[src/rtl/cpu_pkg.sv]
// rtl/cpu_pkg.sv - shared opcodes, exception codes and the EX-stage entry record
package cpu_pkg;

  localparam int CPU_DATA_W = 32;
  localparam int CPU_PC_W   = 30;
  localparam int CPU_REG_W  = 5;
  localparam int CPU_EXP_W  = 3;

  localparam logic [1:0] MEM_OP_NOP  = 2'b00;
  localparam logic [1:0] CTRL_OP_NOP = 2'b00;

  localparam logic [CPU_EXP_W-1:0] EXP_NO_EXP     = 3'd0;
  localparam logic [CPU_EXP_W-1:0] EXP_EXT_INT    = 3'd1;
  localparam logic [CPU_EXP_W-1:0] EXP_UNDEF_INSN = 3'd2;
  localparam logic [CPU_EXP_W-1:0] EXP_OVERFLOW   = 3'd3;

  typedef struct packed {
    logic [CPU_PC_W-1:0]   pc;
    logic                  en;
    logic                  br_flag;
    logic [1:0]            mem_op;
    logic [CPU_DATA_W-1:0] mem_wr_data;
    logic [1:0]            ctrl_op;
    logic [CPU_REG_W-1:0]  dst_addr;
    logic                  gpr_we_;
    logic [CPU_EXP_W-1:0]  exp_code;
    logic [CPU_DATA_W-1:0] result;
  } ex_entry_t;

  localparam ex_entry_t EX_ENTRY_RESET = '{
    pc: '0, en: 1'b0, br_flag: 1'b0, mem_op: MEM_OP_NOP, mem_wr_data: '0,
    ctrl_op: CTRL_OP_NOP, dst_addr: '0, gpr_we_: 1'b1, exp_code: EXP_NO_EXP,
    result: '0
  };

  // A faulting instruction keeps its pc/en/br_flag so the exception handler
  // can locate it, but must not touch memory, control flow or the register file.
  function automatic ex_entry_t squash_entry(input ex_entry_t e,
                                             input logic [CPU_EXP_W-1:0] code);
    ex_entry_t s;
    s             = e;
    s.mem_op      = MEM_OP_NOP;
    s.ctrl_op     = CTRL_OP_NOP;
    s.dst_addr    = '0;
    s.gpr_we_     = 1'b1;
    s.mem_wr_data = '0;
    s.result      = '0;
    s.exp_code    = code;
    return s;
  endfunction

endpackage

[src/rtl/ex_stage_pipe_if.sv]
// rtl/ex_stage_pipe_if.sv - upstream instruction/ALU capture bus into the EX stage
interface ex_stage_pipe_if #(
  parameter int DATA_W = 32,
  parameter int PC_W   = 30,
  parameter int REG_W  = 5,
  parameter int EXP_W  = 3
);
  logic [PC_W-1:0]   in_pc;
  logic              in_en;
  logic              in_br_flag;
  logic [1:0]        in_mem_op;
  logic [DATA_W-1:0] in_mem_wr_data;
  logic [1:0]        in_ctrl_op;
  logic [REG_W-1:0]  in_dst_addr;
  logic              in_gpr_we_;
  logic [EXP_W-1:0]  in_exp_code;
  logic [DATA_W-1:0] alu_out;
  logic              alu_of;
  logic              int_detect;

  modport master (
    output in_pc, in_en, in_br_flag, in_mem_op, in_mem_wr_data, in_ctrl_op,
           in_dst_addr, in_gpr_we_, in_exp_code, alu_out, alu_of, int_detect
  );

  modport slave (
    input in_pc, in_en, in_br_flag, in_mem_op, in_mem_wr_data, in_ctrl_op,
          in_dst_addr, in_gpr_we_, in_exp_code, alu_out, alu_of, int_detect
  );
endinterface

[src/rtl/ex_exc_squash.sv]
// rtl/ex_exc_squash.sv - combinational exception prioritisation and entry squash
module ex_exc_squash
  import cpu_pkg::*;
(
  ex_stage_pipe_if.slave cap,
  output ex_entry_t      entry
);

  ex_entry_t raw;

  always_comb begin
    raw.pc          = cap.in_pc;
    raw.en          = cap.in_en;
    raw.br_flag     = cap.in_br_flag;
    raw.mem_op      = cap.in_mem_op;
    raw.mem_wr_data = cap.in_mem_wr_data;
    raw.ctrl_op     = cap.in_ctrl_op;
    raw.dst_addr    = cap.in_dst_addr;
    raw.gpr_we_     = cap.in_gpr_we_;
    raw.exp_code    = cap.in_exp_code;
    raw.result      = cap.alu_out;
  end

  // Interrupt beats an earlier-stage exception, which beats a fresh overflow.
  always_comb begin
    entry = raw;
    if (cap.int_detect) begin
      entry = squash_entry(raw, EXP_EXT_INT);
    end else if (cap.in_exp_code != EXP_NO_EXP) begin
      entry = squash_entry(raw, cap.in_exp_code);
    end else if (cap.alu_of) begin
      entry = squash_entry(raw, EXP_OVERFLOW);
    end
  end

endmodule

[src/rtl/ex_stage_pipe.sv]
// rtl/ex_stage_pipe.sv - EX/MEM pipeline register with optional skid entry and flush
module ex_stage_pipe
  import cpu_pkg::*;
#(
  parameter int DATA_W = 32,
  parameter int PC_W   = 30,
  parameter int REG_W  = 5,
  parameter int EXP_W  = 3,
  parameter int DEPTH  = 2
) (
  input  logic              clk,
  input  logic              reset,
  input  logic              in_valid,
  output logic              in_ready,
  input  logic [PC_W-1:0]   in_pc,
  input  logic              in_en,
  input  logic              in_br_flag,
  input  logic [1:0]        in_mem_op,
  input  logic [DATA_W-1:0] in_mem_wr_data,
  input  logic [1:0]        in_ctrl_op,
  input  logic [REG_W-1:0]  in_dst_addr,
  input  logic              in_gpr_we_,
  input  logic [EXP_W-1:0]  in_exp_code,
  input  logic [DATA_W-1:0] alu_out,
  input  logic              alu_of,
  input  logic              int_detect,
  input  logic              flush,
  output logic              out_valid,
  input  logic              out_ready,
  output logic [PC_W-1:0]   out_pc,
  output logic              out_en,
  output logic              out_br_flag,
  output logic [1:0]        out_mem_op,
  output logic [DATA_W-1:0] out_mem_wr_data,
  output logic [1:0]        out_ctrl_op,
  output logic [REG_W-1:0]  out_dst_addr,
  output logic              out_gpr_we_,
  output logic [EXP_W-1:0]  out_exp_code,
  output logic [DATA_W-1:0] out_result,
  output logic [1:0]        occupancy
);

  localparam logic [1:0] DEPTH_L = 2'(DEPTH);

  ex_stage_pipe_if #(
    .DATA_W(DATA_W), .PC_W(PC_W), .REG_W(REG_W), .EXP_W(EXP_W)
  ) cap_bus ();

  assign cap_bus.in_pc          = in_pc;
  assign cap_bus.in_en          = in_en;
  assign cap_bus.in_br_flag     = in_br_flag;
  assign cap_bus.in_mem_op      = in_mem_op;
  assign cap_bus.in_mem_wr_data = in_mem_wr_data;
  assign cap_bus.in_ctrl_op     = in_ctrl_op;
  assign cap_bus.in_dst_addr    = in_dst_addr;
  assign cap_bus.in_gpr_we_     = in_gpr_we_;
  assign cap_bus.in_exp_code    = in_exp_code;
  assign cap_bus.alu_out        = alu_out;
  assign cap_bus.alu_of         = alu_of;
  assign cap_bus.int_detect     = int_detect;

  ex_entry_t cap_entry;

  ex_exc_squash u_squash (
    .cap   (cap_bus),
    .entry (cap_entry)
  );

  ex_entry_t  head_q, head_d;
  ex_entry_t  skid_q, skid_d;
  logic [1:0] occ_q, occ_d;
  logic       rdy_q, rdy_d;
  logic       acc, pop;

  assign acc = in_valid && rdy_q;
  assign pop = (occ_q != 2'd0) && out_ready;

  // The skid slot only fills when the head stalls; rdy_q already blocks
  // accepts at full occupancy, so acc never coincides with occ_q == 2.
  always_comb begin
    head_d = head_q;
    skid_d = skid_q;
    occ_d  = occ_q;
    if (flush) begin
      head_d = EX_ENTRY_RESET;
      skid_d = EX_ENTRY_RESET;
      occ_d  = 2'd0;
    end else begin
      case (occ_q)
        2'd0: begin
          if (acc) begin
            head_d = cap_entry;
            occ_d  = 2'd1;
          end
        end
        2'd1: begin
          if (acc && pop) begin
            head_d = cap_entry;
          end else if (pop) begin
            head_d = EX_ENTRY_RESET;
            occ_d  = 2'd0;
          end else if (acc) begin
            skid_d = cap_entry;
            occ_d  = 2'd2;
          end
        end
        default: begin
          if (pop) begin
            head_d = skid_q;
            skid_d = EX_ENTRY_RESET;
            occ_d  = 2'd1;
          end
        end
      endcase
    end
    rdy_d = (occ_d < DEPTH_L);
  end

  always_ff @(posedge clk) begin
    if (reset) begin
      head_q <= EX_ENTRY_RESET;
      skid_q <= EX_ENTRY_RESET;
      occ_q  <= 2'd0;
      rdy_q  <= 1'b1;
    end else begin
      head_q <= head_d;
      skid_q <= skid_d;
      occ_q  <= occ_d;
      rdy_q  <= rdy_d;
    end
  end

  assign in_ready        = rdy_q;
  assign occupancy       = occ_q;
  assign out_valid       = (occ_q != 2'd0);
  assign out_pc          = head_q.pc;
  assign out_en          = head_q.en;
  assign out_br_flag     = head_q.br_flag;
  assign out_mem_op      = head_q.mem_op;
  assign out_mem_wr_data = head_q.mem_wr_data;
  assign out_ctrl_op     = head_q.ctrl_op;
  assign out_dst_addr    = head_q.dst_addr;
  assign out_gpr_we_     = head_q.gpr_we_;
  assign out_exp_code    = head_q.exp_code;
  assign out_result      = head_q.result;

endmodule

[config.mk]
export PLATFORM = asap7
export DESIGN_NAME = ex_stage_pipe
export DESIGN_NICKNAME = d
export VERILOG_FILES = /design/src/rtl/cpu_pkg.sv /design/src/rtl/ex_stage_pipe_if.sv /design/src/rtl/ex_exc_squash.sv /design/src/rtl/ex_stage_pipe.sv
export SDC_FILE = /design/constraint.sdc
export NUM_CORES = 1
export LEC_CHECK = 0
export ABC_AREA = 1
export BUFFER_PORTS_ARGS = -buffer_cell BUFx2_ASAP7_75t_R
export CAP_MARGIN = 20
export CORE_ASPECT_RATIO = 0.8
export CORE_MARGIN = 0.75
export CORE_UTILIZATION = 55
export CORNER = TC
export CTS_BUF_LIST = BUFx8_ASAP7_75t_R BUFx16f_ASAP7_75t_R
export CTS_CLUSTER_SIZE = 28
export DETAILED_ROUTE_END_ITERATION = 7
export GPL_ROUTABILITY_DRIVEN = 0
export GPL_TIMING_DRIVEN = 0
export HOLD_SLACK_MARGIN = 12.0
export PLACE_DENSITY_LB_ADDON = 0.12
export SYNTH_ARGS = -nofsm -noshare
export SYNTH_HDL_FRONTEND = slang
export SYNTH_SLANG_ARGS = --single-unit
[constraint.sdc]
# times in ps, capacitances in fF
create_clock -name clk -period 381 [get_ports clk]
set_input_delay 19.05 -clock clk [delete_from_list [all_inputs] [get_ports clk]]
set_output_delay 19.05 -clock clk [all_outputs]
set_load 2 [all_outputs]
After elaboration in Yosys (flattened, before gate mapping)
Index checks and enable logic that the tools add are counted.

Input bits: 116. Bits in registers: 221. Output and inout port bits: 113. Word-level logic and storage cells: 59.

Bitwise operators: 1. Magnitude comparators: 1. Equal/unequal tests: 6. Reductions and logical operators: 11. Multiplexer cells: 18.

Operator list (number): $mux W109 (6); $pmux W109 S2 (2); $mux W77 (3); $mux W2 (6); $ne A2 B2 Y1 const B (4); $reduce_bool A3 Y1 (2); $reduce_and A5 Y1 (1); $pmux W2 S2 (1); $reduce_bool A2 Y1 (2); $logic_and A1 B1 Y1 (3); $ne A3 B3 Y1 const B (1); $reduce_and A3 Y1 (1); $eq A2 B1 Y1 const B (1); $logic_not A2 Y1 (1); $lt A2 B2 Y1 const B (1); $reduce_or A2 Y1 (1); $not A1 Y1 (1).

Logic depth before layout (Yosys ltp)
Gate-level depths: netlist (run 1).

Word-level depth: 7. Mapped depth: 8. Mapped depth without buffers: 7.

By module
From an unflattened synthesis (run 1), not the netlist that was laid out.

Cell total of the unflattened synthesis: 1805. Area, all modules: 213.203 µm².

Modules (own cells, without submodules): ex_stage_pipe (times used 1, area each 192.646 µm², seq. area each 64.444 µm², cells each 1597); ex_exc_squash (times used 1, area each 20.558 µm², seq. area each 0.000 µm², cells each 208).

Least setup slack after synthesis (run 1)
No wires, ideal clock.

Path kind: reg2reg. From: reg occ_q[1] (netlist: occupancy[1]). To: reg head_q, in the netlist out_dst_addr[1]. Arrival time: 224.2 ps. Period minus slack after synthesis: 245.2 ps. Library setup time: 21.0 ps. Path slack: 135.8 ps. Required time: 360.0 ps. Cell stages (with the launch flop): 8. Path buffers: 2. Cells stage by stage: DFFHQNx1 > AND2x2 > NAND2x1 > NAND2x2 > BUFx6f > BUFx4f > OA21x2 > AOI21x1.

Word-level cells in the longest chain between the ends: 5. Elaborated cells on any way between the ends: 11. Those cells by class: eq/ne (3); mux (2); reduce/logical (6).

RTL lines: from (decl) (RTL line ex_stage_pipe.sv:71) `logic [1:0] occ_q, occ_d;`; from (signal assigned) (RTL line ex_stage_pipe.sv:123) `occ_q <= 2'd0;`; from (signal assigned) (RTL line ex_stage_pipe.sv:128) `occ_q <= occ_d;`; $reduce_bool A2 Y1 (RTL line ex_stage_pipe.sv:76) `assign pop = (occ_q != 2'd0) && out_ready;`; $logic_and A1 B1 Y1 (RTL line ex_stage_pipe.sv:76); $logic_and A1 B1 Y1 (RTL line ex_stage_pipe.sv:97) `if (acc && pop) begin`; $ne A3 B3 Y1 (no source line) / $mux W109 (equally long branches); $reduce_and A3 Y1 (no source line) / $pmux W109 S2 (equally long branches); to (signal assigned) (RTL line ex_stage_pipe.sv:121) `head_q <= EX_ENTRY_RESET;`; to (signal assigned) (RTL line ex_stage_pipe.sv:126) `head_q <= head_d;`; to (decl) (RTL line ex_stage_pipe.sv:69) `ex_entry_t head_q, head_d;`.

Several ways; a longest one is shown, not always the timed one. A chain may end at the register's enable or synchronous reset.

Worst setup path in the final report (run 1)
From: reg occ_q[0] (netlist: occupancy[0]). To: out occupancy[0].

RTL lines: to (decl) (RTL line ex_stage_pipe.sv:40) `output logic [1:0] occupancy`.

No word-level cell between the ends.

==> flow_summary_export.csv, run 1 <==
group,metric,value,unit
logic_synthesis,synth_area_leaders,"DFFHQNx1, AOI21x1, OAI21x1",
sta,slew_headroom,75.4,%
sta,skew,5.32,ps
cells_and_area,final_cell_count_no_fill,2188,
cells_and_area,area_delta_synth_final,27.3,%
logic_synthesis,synthFlopType,"DFFHQNx1",
die,die_h,17.8,microns
logic_synthesis,synth_cell_types,23,
detailed_routing,wire_per_inst,1.96,microns
detailed_routing,dr.pass1.iters,4,
worst_setup_path,rrSetupSlack,84,ps
clock_tree,worstSkewPairLatency,83,ps
sta,rsz0062_at_grt,"no",
min_path,min_path_type,"in -> reg",
power,max-vdd-ir-drop,3530,uV
detailed_routing,wirelength,4.29,mm
sta,finalSetupViolCount,0,
clock_tree,clk_pin_slew_worst_paths,16,ps
logic_synthesis,syn_nets,1585,
logic_synthesis,synthesis.area,183,sq um
power,p_per_area,6760,nW/um^2
worst_setup_path,crit_arrival,279,ps
die,die_w,21.9,microns
die,start_util,55.5,%
sta,finalCriticalPeriod,298,ps
place,place_inst,1817,
worst_setup_path,endpoint_kind,"primary output",
detailed_routing,drc,0,
place,portBuffers,228,
clock_tree,cts_hold_buf,326,
sta,period_share,78.3,%
clock_tree,cts_resized,0,
grt,grt_max_degree,14,
worst_setup_path,crit_path_max_fanout,10,
logic_synthesis,synth_area_leader_cell,"DFFHQNx1",
sta,finalHoldViolations,0,
detailed_routing,detail-route-antenna-nets,0,
detailed_routing,num_vias,14500,
logic_synthesis,synthTopCellsByCount,"DFFHQNx1, NAND2x1, AOI21x1",
die,boundaryPins,229,
sta,fmax,3350,MHz
logic_synthesis,synth_cells,1469,
logic_synthesis,syn_avg_cell_area,0.125,sq um
cells_and_area,fin_util,70.6,%
grt,grt_pass1_vias,14200,
logic_synthesis,ys_seq_area_share,35.2,%
die,rows,60,
detailed_routing,drt-initial-drc-count,159,
cells_and_area,finalNetCount,2168,
detailed_routing,m4_length,418,microns
place,place_hpwl,2.94,mm
cells_and_area,fillers,1716,
worst_setup_path,start_kind,"flip-flop",
detailed_routing,dr_wl_m3,2.07,mm
worst_setup_path,cp.required,362,ps
worst_setup_path,path_class,"reg -> out",
grt,grt_use_total,13.2,%
clock_tree,clock_path_buffers,3,
logic_synthesis,async_reset_ff_share,0,%
clock_tree,cts_buffers,27,
clock_tree,clock_sinks,221,
worst_setup_path,crit_path_frequent_cell,"BUFx2",
logic_synthesis,synth_top_area_share,35.2,%
clock_tree,htreeDepth,1,
cells_and_area,drive_above_1_share,45.4,%
sta,fin_tns_setup,0,ps
clock_tree,cts_tree,"built",
grt,grt_pass1_wl,6.78,mm
grt,grt.overflow.total,0,
power,p_leak,205,nW
logic_synthesis,yosysMostFrequentCell,"DFFHQNx1",
cells_and_area,diodes,0,
sta,worstMarginPinSlew,78.7,ps
worst_setup_path,slowest_stage,"DFFHQNx1",
logic_synthesis,ys_ff_latch,221,
place,dp_slack,99.7,ps
detailed_routing,via_per_inst,6.64,
sta,fin_ws,82.9,ps
sta,maxSlewViolCount,0,
die,die-area,390,sq um
clock_tree,root_buffer,"BUFx8",
outcome,outcome,"finished clean",
logic_synthesis,yosys_warnings,1,
detailed_routing,drt-m2-wl,1.65,mm
run,drv_cap,0,
worst_setup_path,crit_path_cell_trace,"INVx2 > BUFx2 > BUFx2",
die,core_area,330,sq um
clock_tree,cts_setup_buffers,0,
worst_setup_path,cpPeakStageDelay,69,ps
## critical path: cells and delay by family, from the launching register on
| family | cells | cell delay, ps |
|---|---|---|
| buf+inv | 3 | 126 |
| flops | 1 | 69 |
## final timing paths
check	from	end	cells past startpoint
worst min-delay path	alu_of	out_exp_code[0]	6
worst max-delay path	occupancy[0]	occupancy[0]	3
worst max register to register	occupancy[1]	skid_q[32]	7
worst min register to register	skid_q[74]	out_mem_wr_data[31]	2
## routing by layer
metal / GRT usage, % / part of all wire [%] / vias up
M7: 0 / 0 / -
M6: 0 / 0 / 0
M5: 2.79 / 3.5 / 0
M4: 3.41 / 9.8 / 201
M3: 27.4 / 48 / 771
M2: 30.5 / 38 / 7709
M1: - / - / 5837
## cells in the final DEF, fill, tap and decap left out
| cell | netlist | layout |
|---|---|---|
| AND2x2 | 1 | 1 |
| AND3x1 | 1 | 1 |
| AO21x1 | 3 | 3 |
| AO22x1 | 1 | 1 |
| AOI21x1 | 188 | 188 |
| BUFx2 | 73 | 627 |
| BUFx3 | 25 | 25 |
| BUFx4f | 12 | 12 |
| BUFx5 | 2 | 2 |
| BUFx6f | 9 | 9 |
| BUFx8 | 0 | 31 |
| DFFHQNx1 | 221 | 221 |
| INVx1 | 183 | 191 |
| INVx2 | 3 | 7 |
| INVx3 | 1 | 3 |
| NAND2x1 | 190 | 190 |
| NAND2x2 | 2 | 2 |
| NAND3x1 | 77 | 77 |
| NOR2x1 | 112 | 112 |
| NOR2x2 | 1 | 1 |
| OA21x2 | 142 | 142 |
| OAI21x1 | 144 | 144 |
| OR2x2 | 77 | 77 |
| OR3x1 | 1 | 1 |
## flip-flops by register name, indices dropped and copies added (netlist names), 3 cells and up
name / cells
out_dst_addr: 5
out_mem_wr_data: 32
out_result: 32
out_exp_code: 3
skid_q: 109
out_pc: 30
## per-stage QoR
stage	power [mW]	hold slack [ps]	area, sq um
2_1_floorplan	0.938	28.5	183
3_3_place_gp	1.01	49.0	203
3_5_place_dp	1.01	49.4	203
4_1_cts	1.58	12.4	233
5_1_grt	1.62	14.1	233
6_report	1.58	16.9	233
## final cells by class
cell class | instances | area [sq um] | area share [%]
clock buffer | 31 | 5.42 | 2.33
inverter | 187 | 8.25 | 3.54
tap | 120 | 3.50 | 1.50
timing repair buffer | 554 | 40.4 | 17.3
clock inverter | 14 | 0.729 | 0.313
sequential | 221 | 64.4 | 27.7
multi-input combinational | 940 | 99.8 | 42.8
buffer | 121 | 10.5 | 4.49
## where the power goes
group / leakage, nW / internal, mW / switching, mW
clock: 7.96 / 0.282 / 0.250
sequential: 48.7 / 0.711 / 0.00492
combinational: 148 / 0.147 / 0.179
## cells by family after synthesis
| logic type | share of synthesized area (%) |
|---|---|
| simple gates | 25.3 |
| buf+inv | 10.2 |
| compound gates | 29.3 |
| flops | 35.2 |
No activity file was read; power rests on OpenSTA's default activity.
==> inputs of run 2 (changes only) <==
==> constraint.sdc (replaced) <==
# times in ps, capacitances in fF
create_clock -name clk -period 300 [get_ports clk]
set_input_delay 15 -clock clk [delete_from_list [all_inputs] [get_ports clk]]
set_output_delay 15 -clock clk [all_outputs]
set_load 2 [all_outputs]
==> flow_summary_export.csv, run 2 (same netlist as run 1, synthesis figures left out) <==
group,metric,value,unit
worst_setup_path,reg2reg_depth,7,
detailed_routing,wire_per_inst,1.95,microns
place,portBuffers,228,
cells_and_area,diodes,0,
worst_setup_path,crit_path_max_fanout,10,
clock_tree,clock_path_buffers,3,
worst_setup_path,timing.rr.start,"occupancy[1]",
sta,skew,4.87,ps
detailed_routing,detail-route-antenna-nets,0,
die,start_util,55.5,%
cells_and_area,final_cell_mix,"BUFx2, DFFHQNx1, INVx1, NAND2x1, AOI21x1",
worst_setup_path,start_kind,"flip-flop",
worst_setup_path,reg2reg_to,"skid_q[32]",
min_path,hold_end,"skid_q[89]",
sta,fin_tns_setup,0,ps
clock_tree,cts_buffers,27,
worst_setup_path,crit_path_frequent_cell,"BUFx2",
detailed_routing,drt-initial-drc-count,165,
sta,worstMarginPinSlew,78.4,ps
min_path,min_path_type,"in -> reg",
grt,grt_max_degree,14,
sta,fmax,3380,MHz
sta,rsz0062_at_grt,"no",
cells_and_area,area_delta_synth_final,27.6,%
min_path,min_path_cells,6,
outcome,outcome,"finished clean",
cells_and_area,largest_register_ffs,109,
clock_tree,root_buffer,"BUFx8",
cells_and_area,fin_util,70.8,%
place,place_inst,1817,
sta,finalSetupViolCount,0,
clock_tree,htreeDepth,1,
cells_and_area,layout_commonest_cell,"BUFx2",
detailed_routing,wirelength,4.28,mm
worst_setup_path,slowest_stage,"DFFHQNx1",
sta,slew_headroom,75.5,%
min_path,worstHoldStart,"reset",
worst_setup_path,cpPeakStageDelay,73,ps
worst_setup_path,endpoint_kind,"flip-flop",
grt,grt_pass1_vias,14200,
power,max-vdd-ir-drop,4500,uV
detailed_routing,num_vias,14600,
cells_and_area,fin_area,234,sq um
sta,finalHoldViolations,0,
die,die_h,17.8,microns
die,rows,60,
die,die-area,390,sq um
place,place_hpwl,2.94,mm
worst_setup_path,path_class,"reg -> reg",
clock_tree,worstSkewPairLatency,83,ps
run,drv_cap,0,
sta,finalCriticalPeriod,295,ps
sta,maxSlewViolCount,0,
cells_and_area,final_cell_count_no_fill,2194,
cells_and_area,top_register,"skid_q",
die,die_w,21.9,microns
grt,grt_use_total,13.2,%
cells_and_area,finalNetCount,2174,
clock_tree,clock_sinks,221,
cells_and_area,drive_above_1_share,45.6,%
grt,grt_pass1_wl,6.78,mm
die,core_area,330,sq um
worst_setup_path,cp.required,370,ps
die,boundaryPins,229,
worst_setup_path,crit_arrival,365,ps
worst_setup_path,crit_start,"occupancy[1]",
power,p_per_area,8580,nW/um^2
sta,period_share,98.5,%
detailed_routing,drc,0,
power,p_leak,206,nW
power,finalPower,2.00,mW
grt,grt.overflow.total,0,
worst_setup_path,crit_path_cell_trace,"BUFx2 > NAND2x1 > BUFx2 > AO21x1 > BUFx2 > AOI21x1 > BUFx2",
detailed_routing,via_per_inst,6.67,
detailed_routing,dr.pass1.iters,2,
clock_tree,cts_tree,"built",
place,dpl_cell_area,203,sq um
clock_tree,clk_pin_slew_worst_paths,16,ps
worst_setup_path,rrSetupSlack,5,ps
-- run 2: changes by cell type in the layout (fill, tap and decap cells not counted), sizes merged --
| cell | delta |
|---|---|
| BUF | +6 |
-- run 2: timing repair --
action                                  CTS  global route
hold buffers                            329             0
endpoints found under the hold margin   221             0
gates resized for setup                   0             3
endpoints found under the setup margin    0            19
setup buffers                             0             3
-- run 2: final cells by class --
| cell class | count | area (sq um) |
|---|---|---|
| multi-input combinational | 940 | 99.8 |
| fill | 1716 | 96.3 |
| sequential | 221 | 64.4 |
| timing repair buffer | 560 | 40.9 |
| buffer | 121 | 10.5 |
| inverter | 187 | 8.27 |
| clock buffer | 31 | 5.42 |
| tap | 120 | 3.50 |
| clock inverter | 14 | 0.729 |
-- run 2: layer usage --
layer | global-route usage (%) | wire length, microns
M2 | 30.5 | 1650
M3 | 27.5 | 2080
M4 | 3.28 | 409
M5 | 2.63 | 140
M6 | 0 | 0
M7 | 0 | 0
-- run 2: critical path: cells and delay by family, from the launching register on --
family,cells,cell delay (ps)
buffers and inverters,4,135
DFF,1,73
AOI/OAI and AO/OA,2,39
and+or+nand+nor,1,33
-- run 2: power by group --
part	leakage, nW	internal (mW)	switching (mW)
combinational	149	0.189	0.228
clock	7.96	0.359	0.318
sequential	48.7	0.903	0.00630
-- run 2: worst max-delay path by stage --
stage                      endpoint  slack (ps)  cells past startpoint
finish                   skid_q[32]           5                      7
floorplan           out_dst_addr[1]          55                      7
detailed placement       skid_q[73]          19                      7
global route             skid_q[32]         0.5                      7
CTS                    occupancy[0]           3                      3
global placement         skid_q[71]          19                      7
-- run 2: through the flow --
stage / hold WS [ps] / setup slack, ps
after floorplan: 24.5 / 54.8
after detailed placement: 45.3 / 18.7
final: 15.2 / 4.55
after CTS: 12.0 / 2.64
after global routing: 13.0 / 0.472
after global placement: 44.9 / 19.4
==> inputs of run 3 (changes only) <==
--- a/config.mk
+++ b/config.mk
@@ -19,6 +19,7 @@
 export GPL_TIMING_DRIVEN = 0
 export HOLD_SLACK_MARGIN = 12.0
 export PLACE_DENSITY_LB_ADDON = 0.12
+export SETUP_SLACK_MARGIN = 15.0
 export SYNTH_ARGS = -nofsm -noshare
 export SYNTH_HDL_FRONTEND = slang
 export SYNTH_SLANG_ARGS = --single-unit
==> flow_summary_export.csv, run 3 (same netlist as run 1, synthesis figures left out) <==
group,metric,value,unit
worst_setup_path,reg2reg_depth,7,
clock_tree,htreeDepth,1,
cells_and_area,area_delta_synth_final,26.2,%
grt,grt_pass1_wl,6.70,mm
outcome,outcome,"finished clean",
clock_tree,clock_sinks,221,
die,die-area,390,sq um
detailed_routing,detail-route-antenna-nets,0,
grt,grt.overflow.total,0,
sta,slew_headroom,75.5,%
detailed_routing,top_layer_used,"M5",
sta,period_share,92.2,%
min_path,min_path_cells,7,
detailed_routing,via_per_inst,6.66,
detailed_routing,wirelength,4.24,mm
die,die_h,17.8,microns
place,portBuffers,228,
clock_tree,root_buffer,"BUFx8",
detailed_routing,num_vias,14400,
sta,finalCriticalPeriod,277,ps
sta,fin_tns_setup,0,ps
sta,whs,16.3,ps
cells_and_area,diodes,0,
detailed_routing,dr.pass1.iters,3,
worst_setup_path,crit_path_max_fanout,10,
min_path,min_path_type,"in -> reg",
die,start_util,55.5,%
clock_tree,cts_tree,"built",
power,p_per_area,8640,nW/um^2
run,drv_cap,0,
power,p_leak,202,nW
detailed_routing,wire_per_inst,1.97,microns
place,place_hpwl,2.94,mm
clock_tree,clock_path_buffers,3,
worst_setup_path,cp.required,368,ps
power,max-vdd-ir-drop,4410,uV
worst_setup_path,crit_start,"occupancy[1]",
cells_and_area,fillers,1737,
worst_setup_path,timing.rr.start,"occupancy[1]",
clock_tree,cts_buffers,27,
die,die_w,21.9,microns
clock_tree,clk_pin_slew_worst_paths,17,ps
sta,rsz0062_at_grt,"no",
cells_and_area,finalNetCount,2138,
min_path,worstHoldStart,"alu_out[1]",
sta,finalHoldViolations,0,
worst_setup_path,path_class,"reg -> reg",
detailed_routing,dr_wl_m3,2.05,mm
grt,grt_pass1_vias,14000,
sta,maxSlewViolCount,0,
worst_setup_path,start_kind,"flip-flop",
sta,skew,5.37,ps
die,rows,60,
sta,worstMarginPinSlew,78.5,ps
detailed_routing,drt-m2-wl,1.65,mm
die,core_area,330,sq um
clock_tree,worstSkewPairLatency,83,ps
grt,grt_use_total,13.0,%
sta,finalSetupViolCount,0,
detailed_routing,m4_length,396,microns
sta,fmax,3620,MHz
worst_setup_path,endpoint_kind,"flip-flop",
die,boundaryPins,229,
worst_setup_path,crit_arrival,345,ps
detailed_routing,drc,0,
detailed_routing,drt-initial-drc-count,166,
cells_and_area,drive_above_1_share,44.6,%
cells_and_area,final_cell_mix,"BUFx2, DFFHQNx1, INVx1, NAND2x1, AOI21x1",
cells_and_area,layout_commonest_cell,"BUFx2",
cells_and_area,top_register,"skid_q",
grt,grt_max_degree,14,
cells_and_area,largest_register_ffs,109,
-- run 3: final cells by class --
class,instances,area (sq um),area share [%]
Multi-Input combinational cell,940,99.8,43.2
Sequential cell,221,64.4,27.9
Timing Repair Buffer,524,38.2,16.6
Buffer,121,10.5,4.53
Inverter,187,8.27,3.58
Clock buffer,31,5.42,2.35
Tap cell,120,3.50,1.52
Clock inverter,14,0.729,0.316
-- run 3: repair_timing --
item,CTS,global route
resized for setup,1,1
hold endpoints to repair,221,0
hold buffers,295,0
gates cloned,0,0
setup endpoints to repair,1,84
setup buffers,0,1
-- run 3: final timing paths --
path	endpoint	slack (ps)
worst max-delay path	out_result[29]	23
worst min-delay path	out_result[1]	16
worst max register to register	out_result[29]	23
worst min register to register	out_mem_wr_data[31]	64
-- run 3: routing by layer --
| layer | vias to the layer above | global-route usage (%) |
|---|---|---|
| M1 | 5777 | - |
| M2 | 7666 | 30.6 |
| M3 | 741 | 26.9 |
| M4 | 189 | 3.20 |
| M5 | 0 | 2.60 |
| M6 | 0 | 0 |
| M7 | - | 0 |
-- run 3: critical path, cell delays in order, from the launching register on --
cell      delay, ps
DFFHQNx1         73
AND2x2           33
NAND2x1          15
NAND2x2          33
BUFx3            41
BUFx6f           31
OAI21x1          14
AOI21x1          16
-- run 3: per-stage QoR --
step	instance area (sq um)	utilization (%)	setup slack, ps	std cells	power, mW
final	231	70.0	23.5	2158	1.99
after floorplan	183	-	54.8	1469	1.19
after CTS	231	70.0	16.3	2157	2.00
after detailed placement	203	61.6	18.7	1817	1.28
after global routing	231	70.0	15.3	2158	2.05
after global placement	203	61.6	19.4	1817	1.28
-- run 3: power breakdown --
group | internal, mW | leakage (nW) | switching (mW)
combinational | 0.183 | 145 | 0.226
clock | 0.359 | 7.96 | 0.318
sequential | 0.903 | 48.7 | 0.00626
total | 1.44 | 202 | 0.550
